**src/rtl/ras_stack.sv**
```systemverilog
// ras_stack: return address stack with push/pop/coroutine ops and checkpoint flush restore
module ras_stack #(
  parameter int DEPTH = 16,
  localparam int PW = $clog2(DEPTH)
) (
  input  logic          clock,
  input  logic          reset,
  input  logic          ctl_valid_i,
  input  logic [1:0]    ras_ctl_i,
  input  logic [63:0]   bundle_pc_i,
  input  logic [2:0]    br_pos_i,
  input  logic          flush_i,
  input  logic [PW-1:0] flush_tos_i,
  input  logic [PW:0]   flush_cnt_i,
  output logic [63:0]   ras_top_o,
  output logic          ras_valid_o,
  output logic [PW-1:0] ras_tos_o,
  output logic [PW:0]   ras_cnt_o,
  output logic          ras_ovf_o
);
  localparam logic [PW:0] full_cnt = (PW+1)'(DEPTH);
  logic [63:0]   mem [DEPTH];
  logic [PW-1:0] tos;
  logic [PW-1:0] tos_inc;
  logic [PW-1:0] tos_dec;
  logic [PW:0]   cnt;
  logic [1:0]    op;
  logic [63:0]   ra;
  logic          full;
  logic          empty;
  always_comb begin
    op      = (ctl_valid_i && !flush_i) ? ras_ctl_i : 2'b00;
    // slot 7 carries out of the 5-bit bundle offset into the next bundle base
    ra      = {bundle_pc_i[63:5], 5'b0} + 64'({br_pos_i, 2'b00}) + 64'd4;
    tos_inc = tos + 1'b1;
    tos_dec = tos - 1'b1;
    full    = cnt == full_cnt;
    empty   = cnt == '0;
  end
  always_ff @(posedge clock) begin
    if (reset) begin
      tos       <= '0;
      cnt       <= '0;
      ras_ovf_o <= 1'b0;
      for (int i = 0; i < DEPTH; i++) mem[i] <= '0;
    end else begin
      ras_ovf_o <= (op == 2'b01) && full;
      if (flush_i) begin
        tos <= flush_tos_i;
        cnt <= (flush_cnt_i > full_cnt) ? full_cnt : flush_cnt_i;
      end else if (op == 2'b01) begin
        tos          <= tos_inc;
        mem[tos_inc] <= ra;
        cnt          <= full ? cnt : cnt + 1'b1;
      end else if (op == 2'b10 && !empty) begin
        tos <= tos_dec;
        cnt <= cnt - 1'b1;
      end else if (op == 2'b11) begin
        mem[tos] <= ra;
        cnt      <= empty ? (PW+1)'(1) : cnt;
      end
    end
  end
  assign ras_top_o   = mem[tos];
  assign ras_valid_o = !empty;
  assign ras_tos_o   = tos;
  assign ras_cnt_o   = cnt;
endmodule

```
**config.mk**
```make
export PLATFORM = ihp-sg13g2
export DESIGN_NAME = ras_stack
export DESIGN_NICKNAME = d
export VERILOG_FILES = /design/src/rtl/ras_stack.sv
export SDC_FILE = /design/constraint.sdc
export NUM_CORES = 1
export LEC_CHECK = 0
export BUFFER_PORTS_ARGS = -buffer_cell sg13g2_buf_2
export CORE_ASPECT_RATIO = 0.9
export CORE_MARGIN = 24
export CORE_UTILIZATION = 32
export DETAILED_ROUTE_END_ITERATION = 16
export GPL_TIMING_DRIVEN = 0
export PLACE_DENSITY_LB_ADDON = 0.3
export SLEW_MARGIN = 20
export SYNTH_ARGS = -nofsm -noshare
export SYNTH_HDL_FRONTEND = slang
export SYNTH_SLANG_ARGS = --single-unit
```
**constraint.sdc**
```tcl
create_clock -name clock -period 2.4 [get_ports clock]
set_input_delay 0.48 -clock clock [delete_from_list [all_inputs] [get_ports clock]]
set_output_delay 0.48 -clock clock [all_outputs]
set_load 0.05 [all_outputs]
```
======== After elaboration in Yosys (flattened, before gate mapping) ========
Memory sizes are Yosys's and may differ from the RTL's. A register that Yosys moved wholly into a read port is not among the register bits.
Index checks and enable logic that the tools add are counted.
W data, S select, Z words.
word-level totals
  memory bits (writable) .................. 1024
  memories ................................ 1
  bits in registers ....................... 10
  output and inout port bits .............. 75
  logic and storage cells ................. 59
  input bits .............................. 82
memory list
  memory  words  width  read ports  clocked after Yosys merged registers in  wr ports  RTL line  source
  mem     16     64     1           1                                        16        22        logic [63:0] mem [DEPTH];
operators by class
  reduce and logical (&&, ||, !) cells .... 12
  $lt $le $gt $ge ......................... 1
  muxes and demuxes ....................... 31
  eq/ne operators ......................... 5
  add/sub/neg operators ................... 6
operator list
  operator                 number
  $mux W64                 2
  $reduce_or A64 Y1        2
  $add A64 B3 Y64 const B  1
  $add A64 B5 Y64          1
  $mux W5                  7
  $mux W4                  7
  $mux W1                  14
  $reduce_bool A4 Y1       2
  $add A5 B1 Y5 const B    1
  $eq A5 B5 Y1 const B     1
  $gt A5 B5 Y1 const B     1
  $logic_not A5 Y1         1
  $sub A5 B1 Y5 const B    1
  $add A4 B1 Y4 const B    1
  $eq A2 B2 Y1 const B     2
  $sub A4 B1 Y4 const B    1
  $logic_and A1 B1 Y1      3
  $ne A3 B3 Y1 const B     1
  $reduce_and A3 Y1        1
  $reduce_bool A3 Y1       1
  $eq A2 B1 Y1 const B     1
  $logic_not A1 Y1         2
  $mux W2                  1

======== Depth between registers and ports, before layout ========
Gate-level depths: netlist (run 1).
  word-level depth ........................ 12
  gate-level depth with buffers ........... 13
  mapped depth without buffers ............ 6

======== Worst setup path before layout (run 1) ========
No wires, ideal clock.
  path type ............................... input to register
  start point ............................. in br_pos_i[1]
  end point ............................... mem mem[11][48]
  library setup time ...................... 0.130 ns
  arrival time ............................ 1.766 ns
  slack ................................... 0.504 ns
  stages .................................. 13
  path buffers ............................ 7
  required time ........................... 2.270 ns
  path through ............................ buf_8 and4_1 buf_8 nand4_1 buf_4 nor4_2 buf_2 buf_8 nand3_1 xor2_1 buf_4 buf_8 o21ai_1
RTL lines
  what                RTL line  source
  start: declaration  11        input logic [2:0] br_pos_i,
  end: declaration    22

==> results of run 1 <==
-- layer usage --
layer	routed length, um	global-route usage [%]	vias up
Metal1	-	-	19200
Metal2	131000	23.7	19700
Metal3	130000	18.2	1278
Metal4	12800	0.664	69
Metal5	1070	0.00512	-
-- how the worst max path moves through the flow --
stage / from / to / slack [ps]
floorplan: br_pos_i[1] / mem[11][48] / 500
global placement: flop / ras_top_o[52] / -450
detailed placement: ctl_valid_i / mem[2][41] / -1100
CTS: flop / ras_top_o[52] / -10
global route: flop / ras_top_o[54] / -20
finish: bundle_pc_i[15] / mem[6][63] / -30
-- worst register-to-register path, stage by stage, from the launching register on --
cell and delay (ps):
sg13g2_dfrbpq_1 180, sg13g2_buf_1 140, sg13g2_buf_1 190, sg13g2_buf_1 280, sg13g2_nand3_1 150, sg13g2_buf_4 160
sg13g2_buf_2 180, sg13g2_buf_2 250, sg13g2_buf_2 200, sg13g2_buf_1 230, sg13g2_o21ai_1 160
-- final cells by class --
class | instances | area [sq um]
Sequential cell | 1006 | 49300
Multi-Input combinational cell | 2586 | 33000
Fill cell | 16100 | 160000
Tie cell | 1008 | 7320
Clock inverter | 1 | 7.26
Antenna cell | 4 | 21.8
Inverter | 6 | 32.7
Buffer | 605 | 6800
Clock buffer | 177 | 8030
Timing Repair Buffer | 596 | 6750
-- kinds of logic after synthesis --
logic type                after synthesis  share of synthesized area [%]
muxes                                 311                           13.4
other                                   2                         0.0165
AOI/OAI and AO/OA                    1028                           10.6
xor gates and xnor gates               69                           1.14
buffers and inverters                 621                           6.55
DFF                                  1006                           56.0
and+or+nand+nor                      1178                           12.3
-- synthesized netlist by cell type (2+ instances only) --
| master | n | area share (%) |
|---|---|---|
| sg13g2_nand3_1 | 1027 | 11 |
| sg13g2_o21ai_1 | 1009 | 10 |
| sg13g2_dfrbpq_1 | 1006 | 56 |
| sg13g2_buf_1 | 343 | 2.8 |
| sg13g2_mux4_1 | 310 | 13 |
| sg13g2_buf_2 | 167 | 1.7 |
| sg13g2_buf_4 | 87 | 1.4 |
| sg13g2_xor2_1 | 52 | 0.86 |
| sg13g2_nand2_1 | 44 | 0.36 |
| sg13g2_nand4_1 | 20 | 0.25 |
| sg13g2_xnor2_1 | 17 | 0.28 |
| sg13g2_buf_8 | 16 | 0.43 |
| sg13g2_nor2_1 | 16 | 0.13 |
| sg13g2_nor2b_1 | 16 | 0.16 |
| sg13g2_and4_1 | 12 | 0.20 |
| sg13g2_and2_1 | 10 | 0.10 |
| sg13g2_a21oi_1 | 9 | 0.093 |
| sg13g2_a22oi_1 | 7 | 0.086 |
| sg13g2_and3_1 | 6 | 0.087 |
| sg13g2_inv_1 | 6 | 0.037 |
| sg13g2_nand3b_1 | 5 | 0.072 |
| sg13g2_nor4_1 | 5 | 0.062 |
| sg13g2_nand2b_1 | 3 | 0.031 |
| sg13g2_nor3_1 | 3 | 0.031 |
| sg13g2_nor4_2 | 3 | 0.074 |
| sg13g2_or2_1 | 3 | 0.031 |
| sg13g2_a221oi_1 | 2 | 0.033 |
| sg13g2_buf_16 | 2 | 0.10 |
| sg13g2_or3_1 | 2 | 0.029 |
-- flip-flops by register name (all words and copies together) (netlist names), named ones only --
signal	flops
mem	992
ras_cnt_o	5
ras_tos_o	4
ras_ovf_o	1
-- report_power, final --
part | internal (mW) | total (mW) | switching [mW]
combinational | 1.24 | 2.70 | 1.46
sequential | 22.8 | 22.9 | 0.0392
clock | 10.7 | 16.3 | 5.54
total | 34.8 | 41.9 | 7.03
-- through the flow --
stage / setup WS [ps] / util [%] / power [mW]
4_1_cts: -10.3 / 40.4 / 41.6
6_report: -25.0 / 41.0 / 41.9
5_1_grt: -21.2 / 41.0 / 42.5
2_1_floorplan: 504 / - / 24.6
3_3_place_gp: -446 / 35.5 / 25.3
3_5_place_dp: -1100 / 36.7 / 25.4
-- timing repair --
| item | 4_1_cts | 5_1_grt |
|---|---|---|
| resized for setup | 353 | 106 |
| setup endpoints to repair | 387 | 324 |
| pin swaps | 4 | 2 |
| setup buffers | 19 | 21 |
| hold endpoints to repair | 0 | 0 |
==> impl_results.md, run 1 <==
* Outcome: complete, but fails checks
* Violated checks: max-fanout violations, negative setup slack
* Number of setup violations in the final report at 4
* Portion of the post-synthesis area used by sequential elements at between 50% and 60%
* Violation count after the first detailed-route iteration at 2,800
* Maximum operating frequency at approximately 400 MHz
* Number of slew-limit violations in the final report at 0
* Startpoint kind of the worst setup timing path: input port
* CTS tree: built
* Worst Path Max Fanout at 8
* Kind of critical path: in -> reg
* Post-Syn Area at about 0.09 sq mm
* Die Outline Area at about 0.33 sq mm
* Number of remaining DRC errors at 0
* Synthesized flop and latch total at a little over 1,000
* Count of non-filler cells in the finished layout at 5,989
* Final min period at roughly 2400 ps
* P per Cell Area at 376 mW/mm^2
* Horizontal extent of the die at around 600 um
* Worst-case clock buffer depth at 4
* Total CTS buffers at between 150 and 200
* Buf+Inv Stages, Crit Path at 7
* Avg Synthesized Cell Area at around 21 sq um
* Nets@finish at between 6,000 and 7,000
* Number of placed I/O pins at approximately 160
* Count of TritonRoute iterations in the first routing pass at 5
* Detailed Route WL at approximately 280,000 um
* Post-synth cell types at 36
* Leakage at around 11,000 nW
* Core area at roughly 0.27 sq mm
* Max-fanout violation count at 1
* Total number of vias at 40,200
* Reg2reg start: ras_tos_o[1]
* Setup repair after global routing missed its margin: yes
* Worst Hold Path Cells at 3
* Depth of the CTS H-tree at 5
* Min-Delay Path Class: in -> reg
* Finished layout cell area at between 0.1 and 0.15 sq mm
* Hold path startpoint: flush_cnt_i[0]
* Max Clock Skew at approximately 11 ps
* Clock insertion delay at the later pin of the skew report at between 400 and 500 ps
* Overflow left after global routing at 0
* Worst Setup Slack, final at -25.0 ps
* Wire length of the first global-routing pass at 373,000 um
* Setup TNS at -45.9 ps
* Hold Buf Count CTS at 0
* Top library cells by usage in the layout, fill and taps aside: sg13g2_nand3_1 (1,027), sg13g2_o21ai_1 (1,009), sg13g2_tiehi (1,006)
* Sum of net half-perimeters after detailed placement at between 200,000 and 250,000 um
* Vias in the first global route at 40,200
* Worst hold path endpoint: ras_cnt_o[0]
* Ratio of routed vias to standard cells at between 6 and 7
* Primary flip-flop cell chosen by synthesis mapping: sg13g2_dfrbpq_1
* Total number of tap cells at 0
* Maximum single-stage delay on the critical path at around 360 ps
* Placed Cells at around 5,800
* Starting utilization of the core area at roughly 32%
* Critical Path, Cell by Cell: buf_4 > and4_1 > buf_2 > nand3_1 > buf_1 > nor4_1 > buf_2 > nand3_1 > xor2_1 > buf_4 > buf_4 > buf_1 > o21ai_1
* Final ANT Viol Nets at 0
* Layout-stage area growth over the synthesis result at 26.4%
* R2r worst-path depth at 10
* Port Buffer Count at 119
* Fraction of the cycle the final worst path needs at 101%
* All-Layer GR Usage at 10.5%
* Layout cell share with drive strength beyond 1 at about an eighth
* Overall die height at 546 um
* IR drop worst, VDD at just over 0.009 V
* Signal arrival time at the worst endpoint at 2690 ps
* Clk Tree Root Cell: sg13g2_buf_16
* Max cap viols at 0
* Most prevalent standard cell on the critical path: sg13g2_buf_4
* Sinks on Clock Net at just over 1,000
* Top cell family by delay on the critical path: buffers and inverters
* Hold Slack at ~250 ps
* Synth Warn # at 1
* Capturing point of the worst reg2reg path: mem[7][6]
* Least-Margin Pin Slew at 755 ps
* Number of cells produced by synthesis at roughly 4,200
* Largest net degree at the start of global routing at 17
* Initial antenna violation count at 1
* Setup crit end kind: flop
* Total number of cells along the worst setup path at 13
* Area of placed instances at ~0.10 sq mm
* Slowest cell on the critical path: sg13g2_nand3_1
* Final estimated routing congestion in global placement at 0.500
* Register clock-pin slew on the reported worst setup and hold paths at around 30 ps
* Max transition margin at a little over two thirds
* Most common cell after layout, fill and taps aside: sg13g2_nand3_1
* Routed len/inst at approximately 46 um
* Slack of the worst reg-to-reg path at around 120 ps
* Row Count at 130
* Data required time of the critical path at around 2700 ps
* Final hold violation count at 0
No activity file was read; power rests on OpenSTA's default activity.
==> inputs of run 2 (changes only) <==
HOLD_SLACK_MARGIN = 0.08   (was unset)
MAX_ROUTING_LAYER = Metal4   (was unset)
==> run 2 against run 1 <==
  * The flow finishes with violations (max-fanout violations)
  * Worst setup slack improved by 40 ps
  * Clock skew barely moved
  * Via count rose by 0.40%
  * Wire length barely moved
  * Flip-flop and latch count did not move
  * Sequential power barely moved
  * Global-route usage rose by 4.0 points
  * Hold slack got worse by 1.0 ps
  * Utilization barely moved
  * Non-clock buffer count fell by 2
  * First-iteration DRC count rose by 0.96%
  * Critical path type unchanged
  * Critical endpoint is now mem[10][34]
  * Largest cell class unchanged
==> impl_results.md, run 2 (synthesized netlist as in run 1, its figures left out) <==
* Max cap viols at 0 (unchanged)
* Max transition margin at 69.6% (-0.32 points)
* Layout-stage area growth over the synthesis result at 26.3% (about the same)
* Critical Path, Cell by Cell: buf_2 > and3_1 > nand2_1 > nor4_2 > buf_2 > buf_8 > buf_1 > nand3_1 > xor2_1 > buf_4 > buf_8 > buf_1 > o21ai_1
* Data required time of the critical path at 2690 ps (+20 ps)
* Overall die height at 546 um (unchanged)
* Total CTS buffers at 175 (unchanged)
* All-Layer GR Usage at 14.5% (+4.0 points)
* Final min period at 2390 ps (-39.7 ps)
* Vias in the first global route at 40,800 (+1.3%)
* Register clock-pin slew on the reported worst setup and hold paths at 30 ps (about the same)
* Depth of the CTS H-tree at 5 (unchanged)
* Largest net degree at the start of global routing at 17 (unchanged)
* Placed Cells at 5,778 (unchanged)
* Outcome: complete, but fails checks
* P per Cell Area at 377 mW/mm^2 (about the same)
* Nets@finish at 6,064 (-0.033%)
* Layout cell share with drive strength beyond 1 at 12.3% (+0.021 points)
* Sinks on Clock Net at 1,006 (unchanged)
* Core area at 0.271 sq mm (unchanged)
* Startpoint kind of the worst setup timing path: input port
* Worst-case clock buffer depth at 4 (unchanged)
* Number of remaining DRC errors at 0 (unchanged)
* Worst Path Max Fanout at 8 (unchanged)
* Worst Setup Slack, final at 14.7 ps (+39.7 ps)
* Final ANT Viol Nets at 0 (unchanged)
* Number of setup violations in the final report at 0 (-4)
* Fraction of the cycle the final worst path needs at 99.4% (-1.7 points)
* Top cell family by delay on the critical path: buffers and inverters
* Setup crit end kind: flop
* Kind of critical path: in -> reg
* Number of slew-limit violations in the final report at 0 (unchanged)
* Flip-flop count of the largest register after layout at 992 (unchanged)
* Leakage at 10,800 nW (about the same)
* Pre-CTS WS at -1100 ps (unchanged)
* Starting utilization of the core area at 32.4% (unchanged)
* Die Outline Area at 0.328 sq mm (unchanged)
* Horizontal extent of the die at 601 um (unchanged)
* Initial antenna violation count at 0 (-1)
* Maximum operating frequency at 419 MHz (+1.7%)
* Signal arrival time at the worst endpoint at 2670 ps (-20 ps)
* Final Util at 41.0% (about the same)
* Slowest cell on the critical path: sg13g2_and3_1
* Count of TritonRoute iterations in the first routing pass at 5 (unchanged)
* Final hold violation count at 0 (unchanged)
* Hold Slack at 247 ps (-1.03 ps)
* Overflow left after global routing at 0 (unchanged)
* Wire length of the first global-routing pass at 376,000 um (+0.75%)
* Buf+Inv Stages, Crit Path at 7 (unchanged)
* Most common cell after layout, fill and taps aside: sg13g2_nand3_1
* Total number of vias at 40,400 (+0.40%)
* IR drop worst, VDD at 0.00904 V (-1.7%)
* Min-Delay Path Class: in -> reg
* Total number of tap cells at 0 (unchanged)
* Top library cells by usage in the layout, fill and taps aside: sg13g2_nand3_1 (1,027), sg13g2_o21ai_1 (1,009), sg13g2_tiehi (1,006)
* Number of placed I/O pins at 157 (unchanged)
* Maximum single-stage delay on the critical path at 330 ps (-30 ps)
* Routed len/inst at 46.1 um (+0.12%)
* Detailed Route WL at 276,000 um (about the same)
* Violation count after the first detailed-route iteration at 2,827 (+0.96%)
* Setup repair after global routing missed its margin: yes
* Sum of net half-perimeters after detailed placement at 217,000 um (unchanged)
* Reg with most FFs: mem
* Clock insertion delay at the later pin of the skew report at 420 ps (about the same)
* Count of non-filler cells in the finished layout at 5,985 (-0.067%)
* CTS tree: built
* Row Count at 130 (unchanged)
* Final estimated routing congestion in global placement at 0.618 (+24%)
* Violated checks: max-fanout violations
* Max Clock Skew at 10.8 ps (-0.279 ps)
* Least-Margin Pin Slew at 763 ps (+8.07 ps)
* Port Buffer Count at 119 (unchanged)
* Clk Tree Root Cell: sg13g2_buf_16
* Ratio of routed vias to standard cells at 6.75 (+0.47%)
* Max-fanout violation count at 1 (unchanged)
[run 2: cell types whose count changed in the layout (fill, tap and decap cells not counted), sizes merged]
cell	delta
antennanp	-2
buf	-2
[run 2: final timing paths]
kind	startpoint	to	slack, ps	cells past startpoint
setup / recovery	bundle_pc_i[27]	mem[10][34]	10	13
hold / removal	flush_cnt_i[0]	ras_cnt_o[0]	250	3
setup reg to reg	ras_tos_o[1]	mem[3][43]	100	10
hold reg to reg	mem[6][50]	mem[6][50]	290	2
[run 2: worst register-to-register path, stage delays in order (launching register included)]
cell and delay [ps]:
sg13g2_dfrbpq_1 180, sg13g2_buf_1 140, sg13g2_buf_1 190, sg13g2_buf_1 270
sg13g2_nand3_1 160, sg13g2_buf_4 160, sg13g2_buf_2 160, sg13g2_buf_2 250
sg13g2_buf_2 230, sg13g2_buf_1 270, sg13g2_o21ai_1 140
[run 2: final cells by class]
type                       count  area (sq um)
clock buffer                 177          8030
buffer                       605          6780
timing repair buffer         594          6730
fill                       16100        160000
tie                         1008          7320
inverter                       6          32.7
multi-input combinational   2586         33000
antenna                        2          10.9
clock inverter                 1          7.26
sequential                  1006         49300
[run 2: routing by layer]
layer	vias up	GRT usage, %	wire (um)
Metal1	19200	-	-
Metal2	19900	24.0	132000
Metal3	1334	18.3	132000
Metal4	0	0.328	12400
Metal5	-	-	0
[run 2: power breakdown]
part,internal [mW],switching (mW),total (mW)
clock,10.7,5.54,16.3
combinational,1.24,1.45,2.69
sequential,22.8,0.0396,22.9
total,34.8,7.03,41.9
[run 2: metrics by stage]
stage | instance area, sq um | power [mW] | setup TNS, ps
floorplan | 95300 | 24.6 | 0
global placement | 96400 | 25.3 | -101460
detailed placement | 99600 | 25.4 | -387630
CTS | 110000 | 41.6 | -14.7
global route | 111000 | 42.5 | -176
finish | 111000 | 41.9 | 0
[run 2: timing repair]
action	in CTS	in global routing
endpoints found under the setup margin	387	365
hold buffers	0	0
pin swaps	4	3
resized for setup	353	104
setup buffers	19	19
==> inputs of run 3 (changes only) <==
ABC_AREA = 1   (was unset)
==> run 3 against run 2 <==
  * Via count rose by 45%
  * Critical endpoint is now mem[6][38]
  * Clock-buffer cell count stayed put
  * Flip-flop and latch count unchanged
  * Design area increased by 19%
  * Synthesized cell count up 47%
  * Global-route usage grew 6.7 points
  * Utilization increased by 5.8 points
  * Sequential share of layout area down 7.1 points
  * Die area is 3.5% higher
  * Sequential power barely moved
  * The flow finishes with violations (max-fanout violations, negative setup slack)
  * Hold slack improved by 38 ps
  * Wire length up 59%
==> impl_results.md, run 3 <==
* P per Cell Area at 356 mW/mm^2 (-5.5%)
* Starting utilization of the core area at 32.3% (-0.15 points)
* Int Power at 36.5 mW (+4.8%)
* Total number of cells along the worst setup path at 23 (+10)
* Top library cells by usage in the layout, fill and taps aside: sg13g2_o21ai_1 (1,306), sg13g2_nand2_1 (1,129), sg13g2_tiehi (1,006)
* Fraction of the cycle the final worst path needs at 123% (+23 points)
* Detailed Route WL at 438,000 um (+59%)
* Top cell family by delay on the critical path: buffers and inverters
* Portion of the post-synthesis area used by sequential elements at 53.9% (-2.0 points)
* Least-Margin Pin Slew at 801 ps (+38.1 ps)
* Complex-gate fraction of the synthesized area at 17.5% (+6.9 points)
* Data required time of the critical path at 2690 ps (about the same)
* Ranking of synthesized cells by area: sg13g2_dfrbpq_1 (54%), sg13g2_o21ai_1 (13%), sg13g2_nand2_1 (11%)
* Overall die height at 555 um (+1.7%)
* Sinks on Clock Net at 1,006 (unchanged)
* Count of TritonRoute iterations in the first routing pass at 17 (+12)
* Dominant combinational cell family by area after synthesis: simple AND/OR/NAND/NOR gates
* Number of slew-limit violations in the final report at 0 (unchanged)
* Reg with most FFs: mem
* Total number of vias at 58,700 (+45%)
* All-Layer GR Usage at 21.2% (+6.7 points)
* Critical Path, Cell by Cell: buf_16 > nand3_1 > buf_4 > nor3_2 > nand4_1 > buf_4 > nor3_2 > buf_8 > nand4_1 > nor3_2 > buf_8 > nand4_1 > buf_4 > buf_8 > nor3_2 > nand2_1 > xnor2_1 > buf_4 > buf_8 > buf_16 > buf_16 > nand2_2 > o21ai_1
* Startpoint kind of the worst setup timing path: input port
* Number of cells produced by synthesis at 6,216 (+47%)
* Port Buffer Count at 137 (+15%)
* Row Count at 133 (+2.3%)
* Largest net degree at the start of global routing at 17 (unchanged)
* Layout cell share with drive strength beyond 1 at 20.4% (+8.1 points)
* Total number of tap cells at 0 (unchanged)
* Worst Path Max Fanout at 6 (-2)
* Total power draw at 47.1 mW (+12%)
* Setup crit end kind: flop
* Layout-stage area growth over the synthesis result at 44.8%
* Worst Hold Path Cells at 2 (-1)
* Number of placed I/O pins at 157 (unchanged)
* Overflow left after global routing at 0 (unchanged)
* Horizontal extent of the die at 611 um (+1.7%)
* Most common cell after layout, fill and taps aside: sg13g2_o21ai_1
* Register clock-pin slew on the reported worst setup and hold paths at 30 ps (about the same)
* Total CTS buffers at 175 (unchanged)
* CTS tree: built
* Setup repair after global routing missed its margin: yes
* Commonest cells post-synth: sg13g2_nand2_1 (1,428), sg13g2_o21ai_1 (1,306), sg13g2_dfrbpq_1 (1,006), sg13g2_inv_1 (674), sg13g2_buf_1 (517)
* Max-fanout violation count at 1 (unchanged)
* Leakage at 10,600 nW (-1.9%)
* IR drop worst, VDD at 0.0169 V (+87%)
* Leading cell type by number of instances after synthesis: sg13g2_nand2_1
* Avg Synthesized Cell Area at 14.7 sq um (-30%)
* Switching portion of total power at 22.5% (+5.7 points)
* Pre-CTS WS at -3030 ps (-1920 ps)
* Hold Slack at 286 ps (+38.4 ps)
* Post-Syn Area at 0.0914 sq mm (+3.8%)
* Final min period at 2940 ps (+555 ps)
* Ratio of routed vias to standard cells at 6.98 (+3.5%)
* Buf+Inv Stages, Crit Path at 11 (+4)
* Worst Setup Slack, final at -541 ps (-555 ps)
* Initial antenna violation count at 0 (unchanged)
* Proportion of netlist area held by the largest area contributor at 53.9% (-2.0 points)
* Top cell type by total area after synthesis: sg13g2_dfrbpq_1
* Number of remaining DRC errors at 0 (unchanged)
* Core area at 0.283 sq mm (+4.3%)
* Clock Power Share at 35.3% (-3.6 points)
* Multiplexer fraction of the synthesized cell area at 0% (-13 points)
* Violation count after the first detailed-route iteration at 9,422 (+230%)
* Slowest cell on the critical path: sg13g2_xnor2_1
* Simple-gate share of the synthesized area at 18.5% (+6.3 points)
* Final estimated routing congestion in global placement at 0.706 (+14%)
* Maximum single-stage delay on the critical path at 460 ps (+130 ps)
* Min-Delay Path Class: reg -> reg
* Proportion of power drawn by flip-flops and latches at 48.7% (-5.9 points)
* Number of setup violations in the final report at 825 (+825)
* Synthesized flop and latch total at 1,006 (unchanged)
* Primary flip-flop cell chosen by synthesis mapping: sg13g2_dfrbpq_1
* Maximum operating frequency at 340 MHz (-19%)
* Vias in the first global route at 51,400 (+26%)
* Max Clock Skew at 29.9 ps (+19.0 ps)
* Wire length of the first global-routing pass at 547,000 um (+45%)
* Part of the power in combinational logic at 16.1% (+9.7 points)
* Worst-case clock buffer depth at 4 (unchanged)
* Routed len/inst at 52.1 um (+13%)
* Die Outline Area at 0.339 sq mm (+3.5%)
* Switching component of the power at 10.6 mW (+50%)
* Depth of the CTS H-tree at 5 (unchanged)
* Final ANT Viol Nets at 0 (unchanged)
* Clk Tree Root Cell: sg13g2_buf_16
* Outcome: complete, but fails checks
* Violated checks: max-fanout violations, negative setup slack
* Sum of net half-perimeters after detailed placement at 326,000 um (+50%)
* Xor and xnor fraction of the mapped netlist area at 0.778% (-0.36 points)
* Final hold violation count at 0 (unchanged)
* R2r worst-path depth at 18 (+8)
* Final Util at 46.7% (+5.8 points)
* Synth Warn # at 1 (unchanged)
* Clock insertion delay at the later pin of the skew report at 440 ps (+20 ps)
* Post-synth cell types at 29 (-19%)
* Kind of critical path: in -> reg
* Max transition margin at 68.0% (-1.5 points)
* Flip-flop count of the largest register after layout at 992 (unchanged)
* Max cap viols at 0 (unchanged)
* Signal arrival time at the worst endpoint at 3230 ps (+560 ps)
* Nets@finish at 8,483 (+40%)
* Setup TNS at -181,770 ps (-181,770 ps)
[run 3: cell types whose count changed in the layout (fill, tap and decap cells not counted), sizes merged, moves of 21 or more]
| cell | previous run | this run |
|---|---|---|
| o21ai | 1009 | 1306 |
| and2 | 10 | 31 |
| a21oi | 9 | 392 |
| nand3 | 1027 | 460 |
| buf | 1376 | 1767 |
| xor2 | 52 | 14 |
| nand2 | 44 | 1448 |
| nor3 | 4 | 29 |
| mux4 | 310 | 0 |
| a22oi | 7 | 43 |
| inv | 7 | 675 |
| nor2 | 17 | 84 |
| nand2b | 3 | 67 |
[run 3: logic make-up (layout without fill, tap and decap cells)]
logic type             count (synthesis)  in the layout
other                                  2           1009
AND/OR/NAND/NOR                     2148           2148
buffers and inverters               1262           2442
AO/OA/AOI/OAI                       1749           1749
XOR/XNOR                              49             49
flip-flops                          1006           1006
[run 3: layout make-up]
class                   count  area (sq um)
plain buffers             554          9110
diodes                      1          5.44
tie cells                1008          7320
repair buffers           1036         19700
multi-input cells        3946         35100
inverters                 674          3800
clock inverters             1          7.26
flip-flops and latches   1006         49300
fillers                 16100        151000
clock buffers             177          8030
[run 3: power by group through the flow]
stage	Clock, mW	Sequential (mW)	Combinational, mW
final	16.6	22.9	7.56
after global routing	17.0	22.9	7.55
after CTS	16.3	22.9	6.17
after detailed placement	0	23.1	4.66
after global placement	0	23.1	4.19
after floorplan	0	23.1	2.01
[run 3: final timing paths]
check / from / to / slack, ps
min reg2reg: mem[2][30] / mem[2][30] / 290
max reg2reg: ras_tos_o[1] / mem[2][63] / -280
max: br_pos_i[0] / mem[6][38] / -540
min: mem[2][30] / mem[2][30] / 290
[run 3: timing repair]
action / in CTS / in global routing
pin swaps: 205 / 288
hold buffers: 0 / 0
setup buffers: 243 / 253
endpoints found under the setup margin: 1027 / 996
gates resized for setup: 1639 / 912
[run 3: routing by layer]
layer | track usage, % | routed length (um)
Metal3 | 28.7 | 215000
Metal2 | 31.8 | 162000
Metal5 | - | 0
Metal4 | 1.63 | 61500
[run 3: worst register-to-register path: stages (launching register included)]
cell             delay, ps
sg13g2_dfrbpq_2        240
sg13g2_nand2_2          80
sg13g2_inv_1            60
sg13g2_nand2_1          60
sg13g2_xnor2_1          90
sg13g2_inv_1            50
sg13g2_nand2_1          50
sg13g2_o21ai_1         100
sg13g2_buf_2           150
sg13g2_inv_1            60
sg13g2_nor2_2           90
sg13g2_buf_2           120
sg13g2_buf_4           110
sg13g2_nand2_2          90
sg13g2_inv_2           120
sg13g2_buf_1           260
sg13g2_buf_1           420
sg13g2_nand3_1         270
sg13g2_nand2_1         100
[run 3: per-stage QoR]
step,area (sq um),std cells
6_report,132000,8403
2_1_floorplan,99300,7222
4_1_cts,124000,8212
3_5_place_dp,104000,7815
3_3_place_gp,100000,7359
5_1_grt,132000,8402
